[config.mk]
export PLATFORM = ihp-sg13g2
export DESIGN_NAME = rect_rasterizer
export DESIGN_NICKNAME = d
export VERILOG_FILES = /design/src/rtl/rect_raster_pkg.sv /design/src/rtl/rect_cmd_fifo.sv /design/src/rtl/rect_rasterizer.sv
export SDC_FILE = /design/constraint.sdc
export NUM_CORES = 1
export LEC_CHECK = 0
export BUFFER_PORTS_ARGS = -buffer_cell sg13g2_buf_2
export CORE_AREA = 18 18 279 308
export CTS_CLUSTER_DIAMETER = 100
export CTS_CLUSTER_SIZE = 4
export DETAILED_ROUTE_END_ITERATION = 10
export DIE_AREA = 0 0 297 326
export PLACE_DENSITY = 0.76
export SKIP_CTS_REPAIR_TIMING = 1
export SYNTH_ARGS = -nofsm -noshare
export SYNTH_HDL_FRONTEND = slang
export SYNTH_SLANG_ARGS = --single-unit
[constraint.sdc]
create_clock -name Clk -period 2 [get_ports Clk]
set_input_delay 0 -clock Clk [delete_from_list [all_inputs] [get_ports Clk]]
set_output_delay 0 -clock Clk [all_outputs]
set_load 0.05 [all_outputs]
[src/rtl/rect_raster_pkg.sv]
// Shared types and defaults for the rectangle rasterizer.
package rect_raster_pkg;

    localparam int unsigned FRAME_W_DEF = 320;
    localparam int unsigned FRAME_H_DEF = 240;
    localparam int unsigned COORD_W     = 10;

    // One filled-rectangle command; corners are inclusive.
    typedef struct packed {
        logic [COORD_W-1:0] x0;
        logic [COORD_W-1:0] y0;
        logic [COORD_W-1:0] x1;
        logic [COORD_W-1:0] y1;
        logic [3:0]         color;
    } rect_cmd_t;

    // Render FSM states.
    typedef logic [1:0] rast_state_t;
    localparam rast_state_t StDone  = 2'd0;
    localparam rast_state_t StClear = 2'd1;
    localparam rast_state_t StFetch = 2'd2;
    localparam rast_state_t StDraw  = 2'd3;

    // Saturate a coordinate at the last visible index.
    function automatic logic [COORD_W-1:0] clamp_coord(input logic [COORD_W-1:0] v,
                                                       input logic [COORD_W-1:0] lim);
        return (v > lim) ? lim : v;
    endfunction

endpackage

[src/rtl/rect_cmd_fifo.sv]
// Synchronous FIFO holding pending rectangle commands; pop data is the head entry.
module rect_cmd_fifo
    import rect_raster_pkg::*;
#(
    parameter int unsigned DEPTH = 8
) (
    input  logic      clk_i,
    input  logic      reset_i,
    input  logic      push_i,
    input  rect_cmd_t push_data_i,
    input  logic      pop_i,
    output rect_cmd_t pop_data_o,
    output logic      full_o,
    output logic      empty_o
);

    localparam int unsigned PTR_W = $clog2(DEPTH);

    rect_cmd_t        mem_q [DEPTH];
    logic [PTR_W:0]   wr_ptr_q, wr_ptr_d;
    logic [PTR_W:0]   rd_ptr_q, rd_ptr_d;
    logic             do_push, do_pop;

    // Extra pointer MSB distinguishes full from empty when the indices match.
    assign empty_o    = (wr_ptr_q == rd_ptr_q);
    assign full_o     = (wr_ptr_q[PTR_W] != rd_ptr_q[PTR_W]) &&
                        (wr_ptr_q[PTR_W-1:0] == rd_ptr_q[PTR_W-1:0]);
    assign pop_data_o = mem_q[rd_ptr_q[PTR_W-1:0]];

    // Pointer advance; push and pop may coincide.
    always_comb begin
        do_push  = push_i && !full_o;
        do_pop   = pop_i && !empty_o;
        wr_ptr_d = do_push ? wr_ptr_q + (PTR_W+1)'(1) : wr_ptr_q;
        rd_ptr_d = do_pop  ? rd_ptr_q + (PTR_W+1)'(1) : rd_ptr_q;
    end

    // Pointer registers with synchronous reset.
    always_ff @(posedge clk_i) begin
        if (reset_i) begin
            wr_ptr_q <= '0;
            rd_ptr_q <= '0;
        end else begin
            wr_ptr_q <= wr_ptr_d;
            rd_ptr_q <= rd_ptr_d;
        end
    end

    // Storage array; contents need no reset.
    always_ff @(posedge clk_i) begin
        if (do_push) begin
            mem_q[wr_ptr_q[PTR_W-1:0]] <= push_data_i;
        end
    end

endmodule

[src/rtl/rect_rasterizer.sv]
// Frame renderer: clears the back buffer, then draws queued rectangles one pixel per clock.
// Optional macro RECT_RASTER_CLIP_EN: clamp off-screen corners instead of discarding the command.
module rect_rasterizer
    import rect_raster_pkg::*;
#(
    parameter int unsigned FRAME_W    = FRAME_W_DEF,
    parameter int unsigned FRAME_H    = FRAME_H_DEF,
    parameter int unsigned FIFO_DEPTH = 8,
    parameter logic [3:0]  BG_COLOR   = 4'h0
) (
    input  logic       Clk,
    input  logic       Reset,
    input  logic       gpu_start,
    input  logic       cmd_valid,
    output logic       cmd_ready,
    input  logic [9:0] cmd_x0,
    input  logic [9:0] cmd_y0,
    input  logic [9:0] cmd_x1,
    input  logic [9:0] cmd_y1,
    input  logic [3:0] cmd_color,
    output logic [9:0] gpu_x,
    output logic [9:0] gpu_y,
    output logic [3:0] gpu_data,
    output logic       gpu_we,
    output logic       gpu_done
);

    localparam logic [9:0] X_LAST = 10'(FRAME_W - 1);
    localparam logic [9:0] Y_LAST = 10'(FRAME_H - 1);

    logic        start_meta_q, start_sync_q, start_prev_q;
    logic        start_edge;
    rast_state_t state_q, state_d;
    logic [9:0]  x_q, x_d, y_q, y_d;
    rect_cmd_t   cmd_q, cmd_d;
    logic [9:0]  gpu_x_q, gpu_x_d, gpu_y_q, gpu_y_d;
    logic [3:0]  gpu_data_q, gpu_data_d;
    logic        gpu_we_q, gpu_we_d, gpu_done_q, gpu_done_d;
    logic        fifo_full, fifo_empty, fifo_pop;
    rect_cmd_t   fifo_head, fetch_cmd, push_cmd;
    logic        fetch_ok;

    assign push_cmd  = '{x0: cmd_x0, y0: cmd_y0, x1: cmd_x1, y1: cmd_y1, color: cmd_color};
    assign cmd_ready = !fifo_full;

    rect_cmd_fifo #(
        .DEPTH (FIFO_DEPTH)
    ) u_fifo (
        .clk_i       (Clk),
        .reset_i     (Reset),
        .push_i      (cmd_valid && cmd_ready),
        .push_data_i (push_cmd),
        .pop_i       (fifo_pop),
        .pop_data_o  (fifo_head),
        .full_o      (fifo_full),
        .empty_o     (fifo_empty)
    );

    // gpu_start comes from another domain: two-flop synchroniser plus edge history.
    always_ff @(posedge Clk) begin
        if (Reset) begin
            start_meta_q <= 1'b0;
            start_sync_q <= 1'b0;
            start_prev_q <= 1'b0;
        end else begin
            start_meta_q <= gpu_start;
            start_sync_q <= start_meta_q;
            start_prev_q <= start_sync_q;
        end
    end

    assign start_edge = start_sync_q && !start_prev_q;

    // Head-of-queue command as it will be drawn, and whether it produces any pixels.
    always_comb begin
`ifdef RECT_RASTER_CLIP_EN
        fetch_cmd       = fifo_head;
        fetch_cmd.x0    = clamp_coord(fifo_head.x0, X_LAST);
        fetch_cmd.x1    = clamp_coord(fifo_head.x1, X_LAST);
        fetch_cmd.y0    = clamp_coord(fifo_head.y0, Y_LAST);
        fetch_cmd.y1    = clamp_coord(fifo_head.y1, Y_LAST);
        fetch_ok        = (fetch_cmd.x1 >= fetch_cmd.x0) && (fetch_cmd.y1 >= fetch_cmd.y0);
`else
        fetch_cmd       = fifo_head;
        fetch_ok        = (fifo_head.x0 <= X_LAST) && (fifo_head.x1 <= X_LAST) &&
                          (fifo_head.y0 <= Y_LAST) && (fifo_head.y1 <= Y_LAST) &&
                          (fifo_head.x1 >= fifo_head.x0) && (fifo_head.y1 >= fifo_head.y0);
`endif
    end

    // FSM next state, sweep counters and registered pixel outputs.
    always_comb begin
        state_d    = state_q;
        x_d        = x_q;
        y_d        = y_q;
        cmd_d      = cmd_q;
        fifo_pop   = 1'b0;
        gpu_x_d    = gpu_x_q;
        gpu_y_d    = gpu_y_q;
        gpu_data_d = gpu_data_q;
        gpu_we_d   = 1'b0;
        gpu_done_d = gpu_done_q;
        case (state_q)
            StDone: begin
                gpu_done_d = 1'b1;
                if (start_edge) begin
                    state_d    = StClear;
                    x_d        = '0;
                    y_d        = '0;
                    gpu_done_d = 1'b0;
                end
            end
            StClear: begin
                gpu_x_d    = x_q;
                gpu_y_d    = y_q;
                gpu_data_d = BG_COLOR;
                gpu_we_d   = 1'b1;
                if (x_q == X_LAST) begin
                    x_d = '0;
                    if (y_q == Y_LAST) begin
                        state_d = StFetch;
                    end else begin
                        y_d = y_q + 10'd1;
                    end
                end else begin
                    x_d = x_q + 10'd1;
                end
            end
            StFetch: begin
                if (!fifo_empty) begin
                    fifo_pop = 1'b1;
                    cmd_d    = fetch_cmd;
                    // Empty commands are dropped here and the next one is fetched.
                    if (fetch_ok) begin
                        state_d = StDraw;
                        x_d     = fetch_cmd.x0;
                        y_d     = fetch_cmd.y0;
                    end
                end else begin
                    state_d    = StDone;
                    gpu_done_d = 1'b1;
                end
            end
            StDraw: begin
                gpu_x_d    = x_q;
                gpu_y_d    = y_q;
                gpu_data_d = cmd_q.color;
                gpu_we_d   = 1'b1;
                if (x_q == cmd_q.x1) begin
                    x_d = cmd_q.x0;
                    if (y_q == cmd_q.y1) begin
                        state_d = StFetch;
                    end else begin
                        y_d = y_q + 10'd1;
                    end
                end else begin
                    x_d = x_q + 10'd1;
                end
            end
            default: begin
                state_d = StDone;
            end
        endcase
    end

    // State and output registers; reset also aborts a frame in progress.
    always_ff @(posedge Clk) begin
        if (Reset) begin
            state_q    <= StDone;
            x_q        <= '0;
            y_q        <= '0;
            cmd_q      <= '0;
            gpu_x_q    <= '0;
            gpu_y_q    <= '0;
            gpu_data_q <= '0;
            gpu_we_q   <= 1'b0;
            gpu_done_q <= 1'b1;
        end else begin
            state_q    <= state_d;
            x_q        <= x_d;
            y_q        <= y_d;
            cmd_q      <= cmd_d;
            gpu_x_q    <= gpu_x_d;
            gpu_y_q    <= gpu_y_d;
            gpu_data_q <= gpu_data_d;
            gpu_we_q   <= gpu_we_d;
            gpu_done_q <= gpu_done_d;
        end
    end

    assign gpu_x    = gpu_x_q;
    assign gpu_y    = gpu_y_q;
    assign gpu_data = gpu_data_q;
    assign gpu_we   = gpu_we_q;
    assign gpu_done = gpu_done_q;

endmodule

==> results of run 1 <==
report_power, final:
group          switching, mW  internal [mW]
Clock                   3.48           9.31
Sequential             0.658           14.1
Combinational           1.18           1.68
Total                   5.32           25.1
synth_stat cells, types with 2 or more instances:
| master | count |
|---|---|
| dfrbpq_1 | 448 |
| mux2_1 | 404 |
| buf_1 | 114 |
| nor2_1 | 112 |
| nand2_1 | 97 |
| mux4_1 | 91 |
| a21oi_1 | 58 |
| o21ai_1 | 46 |
| nand2b_1 | 41 |
| nor3_1 | 38 |
| nor2b_1 | 36 |
| nand3_1 | 35 |
| buf_2 | 34 |
| buf_8 | 34 |
| nand4_1 | 26 |
| a221oi_1 | 21 |
| inv_1 | 21 |
| a22oi_1 | 18 |
| nor4_1 | 18 |
| and2_1 | 17 |
| xnor2_1 | 17 |
| xor2_1 | 16 |
| a21o_1 | 15 |
| buf_4 | 11 |
| nand3b_1 | 11 |
| or2_1 | 7 |
| buf_16 | 6 |
| and3_1 | 4 |
| nor4_2 | 4 |
| or3_1 | 4 |
| a21oi_2 | 3 |
| inv_4 | 3 |
| or4_1 | 3 |
| and4_1 | 2 |
| mux2_2 | 2 |
| nor2_2 | 2 |
| nor3_2 | 2 |
cell families after synthesis:
| logic type | count (synthesis) | synth area share (%) |
|---|---|---|
| buffers and inverters | 224 | 6.08 |
| and+or+nand+nor | 460 | 9.74 |
| xor gates and xnor gates | 33 | 1.15 |
| AOI/OAI and AO/OA | 161 | 4.04 |
| other | 1 | 0.0175 |
| DFF | 448 | 52.9 |
| muxes | 497 | 26.1 |
placed cells by master (no fill, tap or decap), drive strengths merged, types with 46 or more instances in the layout:
cell type,Yosys,final
buf,199,528
tiehi,1,448
dfrbpq,448,448
mux2,406,406
nor2,114,114
nand2,97,97
mux4,91,91
a21oi,61,61
dlygate4sd3,0,47
o21ai,46,46
cell type report:
class | count | area (sq um)
sequential | 448 | 22000
multi-input combinational | 1151 | 17100
fill | 2998 | 21500
tie | 448 | 3250
clock buffer | 129 | 5850
inverter | 25 | 169
timing repair buffer | 446 | 5070
per-stage QoR:
| stage | TNS [ns] | instances |
|---|---|---|
| CTS | -15.94 | 2571 |
| finish | -6.21 | 2647 |
| global route | -9.46 | 2647 |
| detailed placement | -15.08 | 2442 |
| floorplan | 0 | 2271 |
| global placement | -5.20 | 2439 |
flip-flops by register name (all words and copies together), names as in the netlist, named ones only:
register and flops:
x_q 10, state_q 2, u_fifo.mem_q 352, gpu_y 10, u_fifo.wr_ptr_q 4, y_q 10
start_sync_q 1, cmd_q 34, start_meta_q 1, gpu_done 1, u_fifo.rd_ptr_q 4, start_prev_q 1
gpu_data 4, gpu_we 1, gpu_x 10
how the worst max path moves through the flow:
stage	startpoint	end	slack [ns]	cells after the start
after floorplan	flip-flop	x_q[0]	0.13	14
after global placement	flip-flop	y_q[3]	-0.33	14
after detailed placement	flip-flop	y_q[5]	-0.78	15
after CTS	flip-flop	y_q[5]	-0.88	15
after global routing	flip-flop	x_q[4]	-0.51	14
final	flip-flop	x_q[4]	-0.35	16
worst max-delay path, cell delays in order (launching register included):
cell and delay (ns):
dfrbpq_2 0.21, buf_16 0.09, buf_16 0.07, buf_16 0.07, inv_8 0.04, buf_8 0.08
mux4_1 0.22, nand4_1 0.16, or3_1 0.21, a21oi_2 0.07, a221oi_1 0.13, buf_2 0.12
buf_2 0.07, or4_1 0.28, buf_8 0.12, a221oi_1 0.16, a21o_1 0.11
routing by layer:
metal	global-route usage [%]	vias to the layer above	wire length, um
Metal5	0	-	46
Metal1	-	8201	-
Metal4	0.203	2	2500
Metal2	27.2	7609	44100
Metal3	16.5	404	34300
==> out/results.md, run 1 <==
| Result | This run |
|---|---|
| Post-CTS clock slew at the launch and capture registers of the worst setup and hold paths | 0.02 ns |
| FF-to-FF setup slack | -0.35 ns |
| Avg Cell Area, Syn | 22.8 sq um |
| Initial antenna violation count | 0 |
| Tap Cells | 0 |
| Final routed DRC violation total | 0 |
| Post-Synthesis Cell Area | 41,500 sq um |
| Violated checks | max-fanout violations, negative setup slack |
| Total power after layout | 30.5 mW |
| Power density over the cells | 570 nW/um^2 |
| CP endpoint kind | flip-flop |
| Die Span Y | 326 um |
| Final number of hold-violating endpoints | 0 |
| Crit path max fanout | 8 |
| I/O Buffers | 74 |
| Setup Skew | 0.00782 ns |
| Number of top-level design ports | 75 |
| Worst Hold Slack | 0.205 ns |
| Count of synthesis-stage warnings from yosys | 1 |
| Number of storage elements in the synthesis netlist | 448 |
| Initial standard-cell utilization of the core | 55.4% |
| Pin count of the biggest net entering global routing | 17 |
| Utilization after layout | 71.3% |
| Register area share after synthesis | 52.9% |
| Endpoint of the worst hold path | start_meta_q |
| HPWL after detailed placement | 57,900 um |
| Worst slew margin relative to its limit | 86.6% |
| Yosys top cell area share | 52.9% |
| Number of nets in the layout | 2,697 |
| Relative area change from synthesis to final layout | 28.6% |
| Required @ worst endpoint | 2.21 ns |
| Number of stages on the worst hold path | 3 |
| DRT Wirelength | 80,900 um |
| Synth area leaders | dfrbpq_1, mux2_1, mux4_1 |
| Setup violation total in the final timing report | 21 |
| Floorplan die area | 96,800 sq um |
| Min-delay worst type | input port to flip-flop |
| Number of max-fanout violations in the final report | 1 |
| Buffer depth of the longest clock path | 3 |
| Overall die width | 297 um |
| Setup crit start kind | flip-flop |
| RePlAce Congestion | 0.470 |
| Number of diodes | 0 |
| Total track usage | 10.7% |
| Critical register-to-register path endpoint | x_q[4] |
| Core Box Area | 74,900 sq um |
| Time the worst path needs with I/O delays and setup | 2.35 ns |
| Via count of the first global-routing pass | 16,700 |
| Startpoint of the most critical hold path | gpu_start |
| Unrepaired setup endpoints after global routing | true |
| Number of placement rows | 76 |
| Crit Path Class | flip-flop to flip-flop |
| Clock tree from TritonCTS | done |
| Cell type with the highest aggregate area in the netlist | dfrbpq_1 |
| Distinct cell type count of the synthesized netlist | 40 |
| Transition time at the pin with the least slew margin | 0.337 ns |
| Crit share post-route | 117% |
| Peak Freq | 0.426 GHz |
| # clock sinks | 448 |
| Post-DR vias/cell | 6.13 |
| Average detailed-routed wire length per instance | 30.6 um |
| Share of layout cells above drive strength 1 | 13.3% |
| Area of all placed cells without fillers | 53,400 sq um |
| Detailed Route Iter0 Violations | 915 |
| Final slew viol count | 0 |
| Pleak | 1820 nW |
| Via count | 16,200 |
| Global-route wire length before repair | 122,000 um |
| Clock buffer count from CTS | 129 |
| Depth of the CTS H-tree | 4 |
| Leftover overflow at the end of global routing | 0 |
| Synth Flop Type | dfrbpq_1 |
| ANT nets after route | 0 |
| Placed standard-cell area | 46,100 sq um |
| Status | finished with violations |
| Post-layout worst setup margin | -0.346 ns |
| Post-synthesis cell count | 1,824 |
| Path depth of the worst reg2reg path | 16 |
| Post-place setup slack | -0.776 ns |
| Detailed-router iteration count before antenna repair | 4 |
| Cell at the root of the clock tree | buf_16 |
| VDD IR max | 8.81 mV |
| Maxcap violations | 0 |
| Worst-Skew Late Latency | 0.33 ns |
| Data arrival time of the worst path | 2.56 ns |
No activity file was read; power rests on OpenSTA's default activity.
==> run 2, diff against run 1 <==
CORE_AREA = 18 18 278 306   (was 18 18 279 308)
DIE_AREA = 0 0 296 324   (was 0 0 297 326)
PLACE_DENSITY = 0.75   (was 0.76)
SYNTH_HIERARCHICAL = 1   (was unset)
TNS_END_PERCENT = 5   (was unset)
==> run 2 against run 1 <==
Effect of this change:
- the flow still finishes with violations (max-fanout violations, negative setup slack)
- sequential power decreased by 3%
- synthesized cell count fell by 13%
- wire length is 9.3% lower
- sequential share of layout area up 0.62 points
- critical path depth down 2
- clock skew is 0.0012 ns higher
- clock-buffer cell count increased by 48
- hold slack worse by 0.14 ns
- fmax rose by 0.11%
- core utilization is 0.13 points higher
- setup slack better by 0.0026 ns
- non-clock buffer count down 84
- largest cell class unchanged
- largest power group is now clock
==> out/results.md, run 2 <==
| Result | This run |
|---|---|
| Yosys top cell area share | 54.5% |
| Top cell types by occurrence after synthesis | dfrbpq_1, mux2_1, nand2_1 |
| Post-Synthesis Cell Area | 40,300 sq um |
| Tap Cells | 0 |
| I/O Buffers | 74 |
| Synth area leaders | dfrbpq_1, mux2_1, mux4_1 |
| Psw | 6.06 mW |
| Required @ worst endpoint | 2.25 ns |
| Distinct cell type count of the synthesized netlist | 40 |
| Initial antenna violation count | 0 |
| Cell type with the highest aggregate area in the netlist | dfrbpq_1 |
| Detailed Route Iter0 Violations | 616 |
| Pleak | 1850 nW |
| Final slew viol count | 0 |
| Setup Skew | 0.00902 ns |
| Post-synthesis cell count | 1,593 |
| Peak Freq | 0.427 GHz |
| Post-DR vias/cell | 5.86 |
| Avg Cell Area, Syn | 25.3 sq um |
| Sequential group share of total power | 41.8% |
| Min-delay worst type | input port to flip-flop |
| Floorplan die area | 95,900 sq um |
| Initial standard-cell utilization of the core | 54.7% |
| Data arrival time of the worst path | 2.60 ns |
| Depth of the CTS H-tree | 5 |
| Number of diodes | 0 |
| # clock sinks | 448 |
| Leftover overflow at the end of global routing | 0 |
| Post-layout worst setup margin | -0.343 ns |
| RePlAce Congestion | 0.480 |
| Maxcap violations | 0 |
| ANT nets after route | 0 |
| Violated checks | max-fanout violations, negative setup slack |
| Core Box Area | 73,600 sq um |
| Average detailed-routed wire length per instance | 30.3 um |
| Number of flip-flops in the largest register | 352 |
| Crit path max fanout | 8 |
| Startpoint of the most critical hold path | cmd_valid |
| VDD IR max | 16.2 mV |
| Worst-Skew Late Latency | 0.38 ns |
| Post-CTS clock slew at the launch and capture registers of the worst setup and hold paths | 0.02 ns |
| Worst slew margin relative to its limit | 86.5% |
| Relative area change from synthesis to final layout | 30.6% |
| Post-place setup slack | -0.354 ns |
| Overall die width | 296 um |
| Number of top-level design ports | 75 |
| Setup violation total in the final timing report | 21 |
| HPWL after detailed placement | 50,800 um |
| Crit share post-route | 117% |
| Power density over the cells | 653 nW/um^2 |
| Via count of the first global-routing pass | 15,100 |
| Number of fill cells | 2,798 |
| Number of storage elements in the synthesis netlist | 448 |
| Number of nets in the layout | 2,449 |
| Buffer depth of the longest clock path | 4 |
| Transition time at the pin with the least slew margin | 0.338 ns |
| Setup crit start kind | flip-flop |
| Clock buffer count from CTS | 162 |
| Time the worst path needs with I/O delays and setup | 2.34 ns |
| Power share of the combinational group | 8.7% |
| Number of placement rows | 75 |
| Status | finished with violations |
| Count of synthesis-stage warnings from yosys | 4 |
| Via count | 14,200 |
| Crit Path Class | flip-flop to flip-flop |
| Fraction of power spent switching nets | 17.6% |
| Total track usage | 9.85% |
| Synth Flop Type | dfrbpq_1 |
| CP endpoint kind | flip-flop |
| Register area share after synthesis | 54.5% |
| Final number of hold-violating endpoints | 0 |
| Proportion of power drawn by the clock network | 49.5% |
| Worst Hold Slack | 0.0695 ns |
| Detailed-router iteration count before antenna repair | 4 |
| Leading cell type by number of instances after synthesis | dfrbpq_1 |
| Final routed DRC violation total | 0 |
| Share of layout cells above drive strength 1 | 15.8% |
| Pin count of the biggest net entering global routing | 17 |
| Global-route wire length before repair | 112,000 um |
| Number of max-fanout violations in the final report | 1 |
| Cell at the root of the clock tree | buf_16 |
| Die Span Y | 324 um |
| DRT Wirelength | 73,400 um |
| Cell-internal power | 28.3 mW |
| Highest-count cells in the layout ignoring fill and taps | tiehi, dfrbpq_1, mux2_1 |
| Unrepaired setup endpoints after global routing | true |
| Total power after layout | 34.3 mW |
| Clock tree from TritonCTS | done |
| Most common library cell in the layout ignoring fill and taps | tiehi |
-- run 2: cells by family after synthesis --
group | share of synthesized area (%)
multiplexers | 26.4
buffers and inverters | 8.07
XOR/XNOR | 1.08
AO/OA/AOI/OAI | 3.70
AND/OR/NAND/NOR | 6.20
other | 0.0360
flip-flops | 54.5
-- run 2: worst paths after layout --
| path | end | cells after the start | slack (ns) |
|---|---|---|---|
| worst max-delay path | x_q[0] | 14 | -0.34 |
| worst min-delay path | u_fifo/wr_ptr_q[0] | 5 | 0.07 |
| worst max register to register | x_q[0] | 14 | -0.34 |
| worst min register to register | start_sync_q | 1 | 0.29 |
-- run 2: power groups by stage --
stage | logic (mW) | registers, mW | clock network [mW]
after floorplan | 2.28 | 14.2 | 0
after global placement | 2.74 | 14.4 | 0
after detailed placement | 2.81 | 14.4 | 0
after CTS | 2.87 | 14.3 | 17.0
after global routing | 3.26 | 14.4 | 17.5
final | 2.99 | 14.3 | 17.0
-- run 2: area by class of cell --
cell class / count / area, sq um / area share (%)
clock buffers: 177 / 8030 / 15.3
repair buffers: 362 / 4110 / 7.82
clock inverters: 3 / 18.1 / 0.0345
multi-input cells: 955 / 15100 / 28.7
tie cells: 448 / 3250 / 6.18
flip-flops and latches: 448 / 21900 / 41.7
inverters: 24 / 134 / 0.255
-- run 2: worst max-delay path, cell delays in order, from the launching register on --
cell and delay [ns]:
dfrbpq_2 0.25, buf_8 0.12, buf_1 0.10, mux4_1 0.23, mux2_1 0.14, o21ai_1 0.20, and4_1 0.23, nand4_1 0.13
nor4_2 0.24, buf_1 0.12, o21ai_1 0.06, buf_4 0.11, buf_8 0.09, a221oi_1 0.12, nor3_2 0.06
-- run 2: through the flow --
step	instances	instance area, sq um	setup TNS, ns	utilization [%]
after floorplan	2039	43700	0	-
after global placement	2180	43500	-5.24	59.1
after detailed placement	2180	43500	-6.22	59.1
after CTS	2360	51600	-6.89	70.0
after global routing	2417	52600	-7.54	71.5
final	2417	52600	-5.85	71.5
-- run 2: per-layer routing --
layer / vias up / routed length [um] / GRT usage [%]
Metal5: - / 0 / 0
Metal4: 0 / 1640 / 0.256
Metal3: 218 / 30900 / 15.1
Metal2: 6589 / 40800 / 25.1
Metal1: 7361 / - / -
==> run 3, diff against run 2 <==
CORE_AREA = 17 17 277 305   (was 18 18 278 306)
DIE_AREA = 0 0 294 322   (was 0 0 296 324)
clock period = 2.1 ns   (was 2 ns; I/O delays follow)
==> run 3 against run 2 <==
Effect of this change:
- the flow still finishes with violations (max-fanout violations, negative setup slack)
- final cell count shrank 2.9%
- die area shrank 1.3%
- clock power decreased by 28%
- cell area decreased by 5.1%
- via count fell by 2.1%
- first-iteration DRC count rose by 11%
- sequential power shrank 4%
- critical endpoint is now y_q[0]
- largest cell class unchanged
==> out/results.md, run 3 (synthesized netlist as in run 2, its figures left out) <==
| Result | This run |
|---|---|
| Critical register-to-register path endpoint | y_q[0] |
| Core Box Area | 73,600 sq um |
| Pin count of the biggest net entering global routing | 17 |
| Share of layout cells above drive strength 1 | 13.4% |
| Peak Freq | 0.448 GHz |
| Unrepaired setup endpoints after global routing | true |
| Placed standard-cell area | 43,200 sq um |
| Pleak | 1920 nW |
| Number of placement rows | 75 |
| Floorplan die area | 94,700 sq um |
| Endpoint of the worst hold path | u_fifo/wr_ptr_q[0] |
| Startpoint of the most critical hold path | cmd_valid |
| DRT Wirelength | 70,700 um |
| Number of flip-flops in the largest register | 352 |
| Crit Path Class | flip-flop to flip-flop |
| Buffer depth of the longest clock path | 3 |
| Post-DR vias/cell | 5.91 |
| Path depth of the worst reg2reg path | 14 |
| Number of diodes | 0 |
| Via count | 13,900 |
| Worst-Skew Late Latency | 0.33 ns |
| Cell at the root of the clock tree | buf_16 |
| Die Span Y | 322 um |
| Initial antenna violation count | 0 |
| Post-layout worst setup margin | -0.133 ns |
| Transition time at the pin with the least slew margin | 0.470 ns |
| Setup crit start kind | flip-flop |
| Initial standard-cell utilization of the core | 54.7% |
| Number of max-fanout violations in the final report | 1 |
| Setup violation total in the final timing report | 20 |
| Relative area change from synthesis to final layout | 23.9% |
| Violated checks | max-fanout violations, negative setup slack |
| Final routed DRC violation total | 0 |
| Post-CTS clock slew at the launch and capture registers of the worst setup and hold paths | 0.02 ns |
| Clock tree from TritonCTS | done |
| Leftover overflow at the end of global routing | 0 |
| Cell Count Post-Placement | 2,169 |
| Detailed-router iteration count before antenna repair | 4 |
| HPWL after detailed placement | 51,200 um |
| Tap Cells | 0 |
| Number of nets in the layout | 2,396 |
| Min-delay worst type | input port to flip-flop |
| Power density over the cells | 572 nW/um^2 |
| Required @ worst endpoint | 2.30 ns |
| Utilization after layout | 67.8% |
| Most common library cell in the layout ignoring fill and taps | tiehi |
| Number of stages on the worst hold path | 5 |
| Final slew viol count | 0 |
| Average detailed-routed wire length per instance | 30.1 um |
| Area of all placed cells without fillers | 49,900 sq um |
| Worst slew margin relative to its limit | 81.3% |
| Clock buffer count from CTS | 129 |
| Via count of the first global-routing pass | 15,000 |
| VDD IR max | 21.0 mV |
| Data arrival time of the worst path | 2.44 ns |
| Total track usage | 9.77% |
| Crit path max fanout | 7 |
| Status | finished with violations |
| TNS Setup | -2.21 ns |
| I/O Buffers | 74 |
| Detailed Route Iter0 Violations | 686 |
| Overall die width | 294 um |
| Final number of hold-violating endpoints | 0 |
| RePlAce Congestion | 0.473 |
| Global-route wire length before repair | 109,000 um |
| Crit share post-route | 106% |
| Highest-count cells in the layout ignoring fill and taps | tiehi, dfrbpq_1, mux2_1 |
| FF-to-FF setup slack | -0.13 ns |
| Maxcap violations | 0 |
| Time the worst path needs with I/O delays and setup | 2.23 ns |
| Number of top-level design ports | 75 |
| Number of fill cells | 3,091 |
| CP endpoint kind | flip-flop |
| ANT nets after route | 0 |
| Depth of the CTS H-tree | 4 |
| Setup Skew | 0.0104 ns |
| Count of non-filler cells in the finished layout | 2,346 |
| # clock sinks | 448 |
==> run 3: worst max-delay path by stage <==
stage / end / slack, ns / cells after the start
floorplan: x_q[2] / 0.0003 / 15
global placement: x_q[1] / -0.17 / 13
detailed placement: y_q[6] / -0.20 / 14
CTS: x_q[2] / -0.20 / 13
global route: y_q[6] / -0.25 / 15
finish: y_q[0] / -0.13 / 14
==> run 3: layout make-up <==
type                            count  area [sq um]  area share, %
Tie cell                          448          3250           6.51
Clock buffer                      129          5850           11.7
Inverter                           24           132          0.265
Multi-Input combinational cell    955         15100           30.3
Timing Repair Buffer              342          3630           7.26
Sequential cell                   448         21900           44.0
==> run 3: layer usage <==
layer   routed length, um  track usage (%)
Metal2              38700             24.3
Metal3              30700             15.5
Metal4               1240           0.0850
Metal5                 91                0
==> run 3: report_power, final <==
group	switching, mW	total (mW)	internal, mW
logic	1.25	2.74	1.49
clock network	3.31	12.2	8.87
registers	0.497	13.7	13.2
total	5.05	28.6	23.5
==> run 3: worst max-delay path, stage by stage (launching register included) <==
cell and delay [ns]:
dfrbpq_2 0.22, buf_8 0.11, buf_1 0.13, mux4_1 0.26
mux2_1 0.19, nor4_1 0.12, and4_1 0.16, nand4_1 0.14
nor4_2 0.16, buf_2 0.13, o21ai_1 0.08, buf_2 0.11
buf_1 0.10, or2_1 0.11, a21oi_1 0.08
==> run 3: through the flow <==
stage	hold slack, ns	power [mW]	worst slack, ns
floorplan	0.0901	15.7	0.000275
global placement	0.157	16.2	-0.171
detailed placement	0.162	16.3	-0.198
CTS	-0.242	28.5	-0.203
global route	0.0833	29.3	-0.251
finish	0.0896	28.6	-0.133
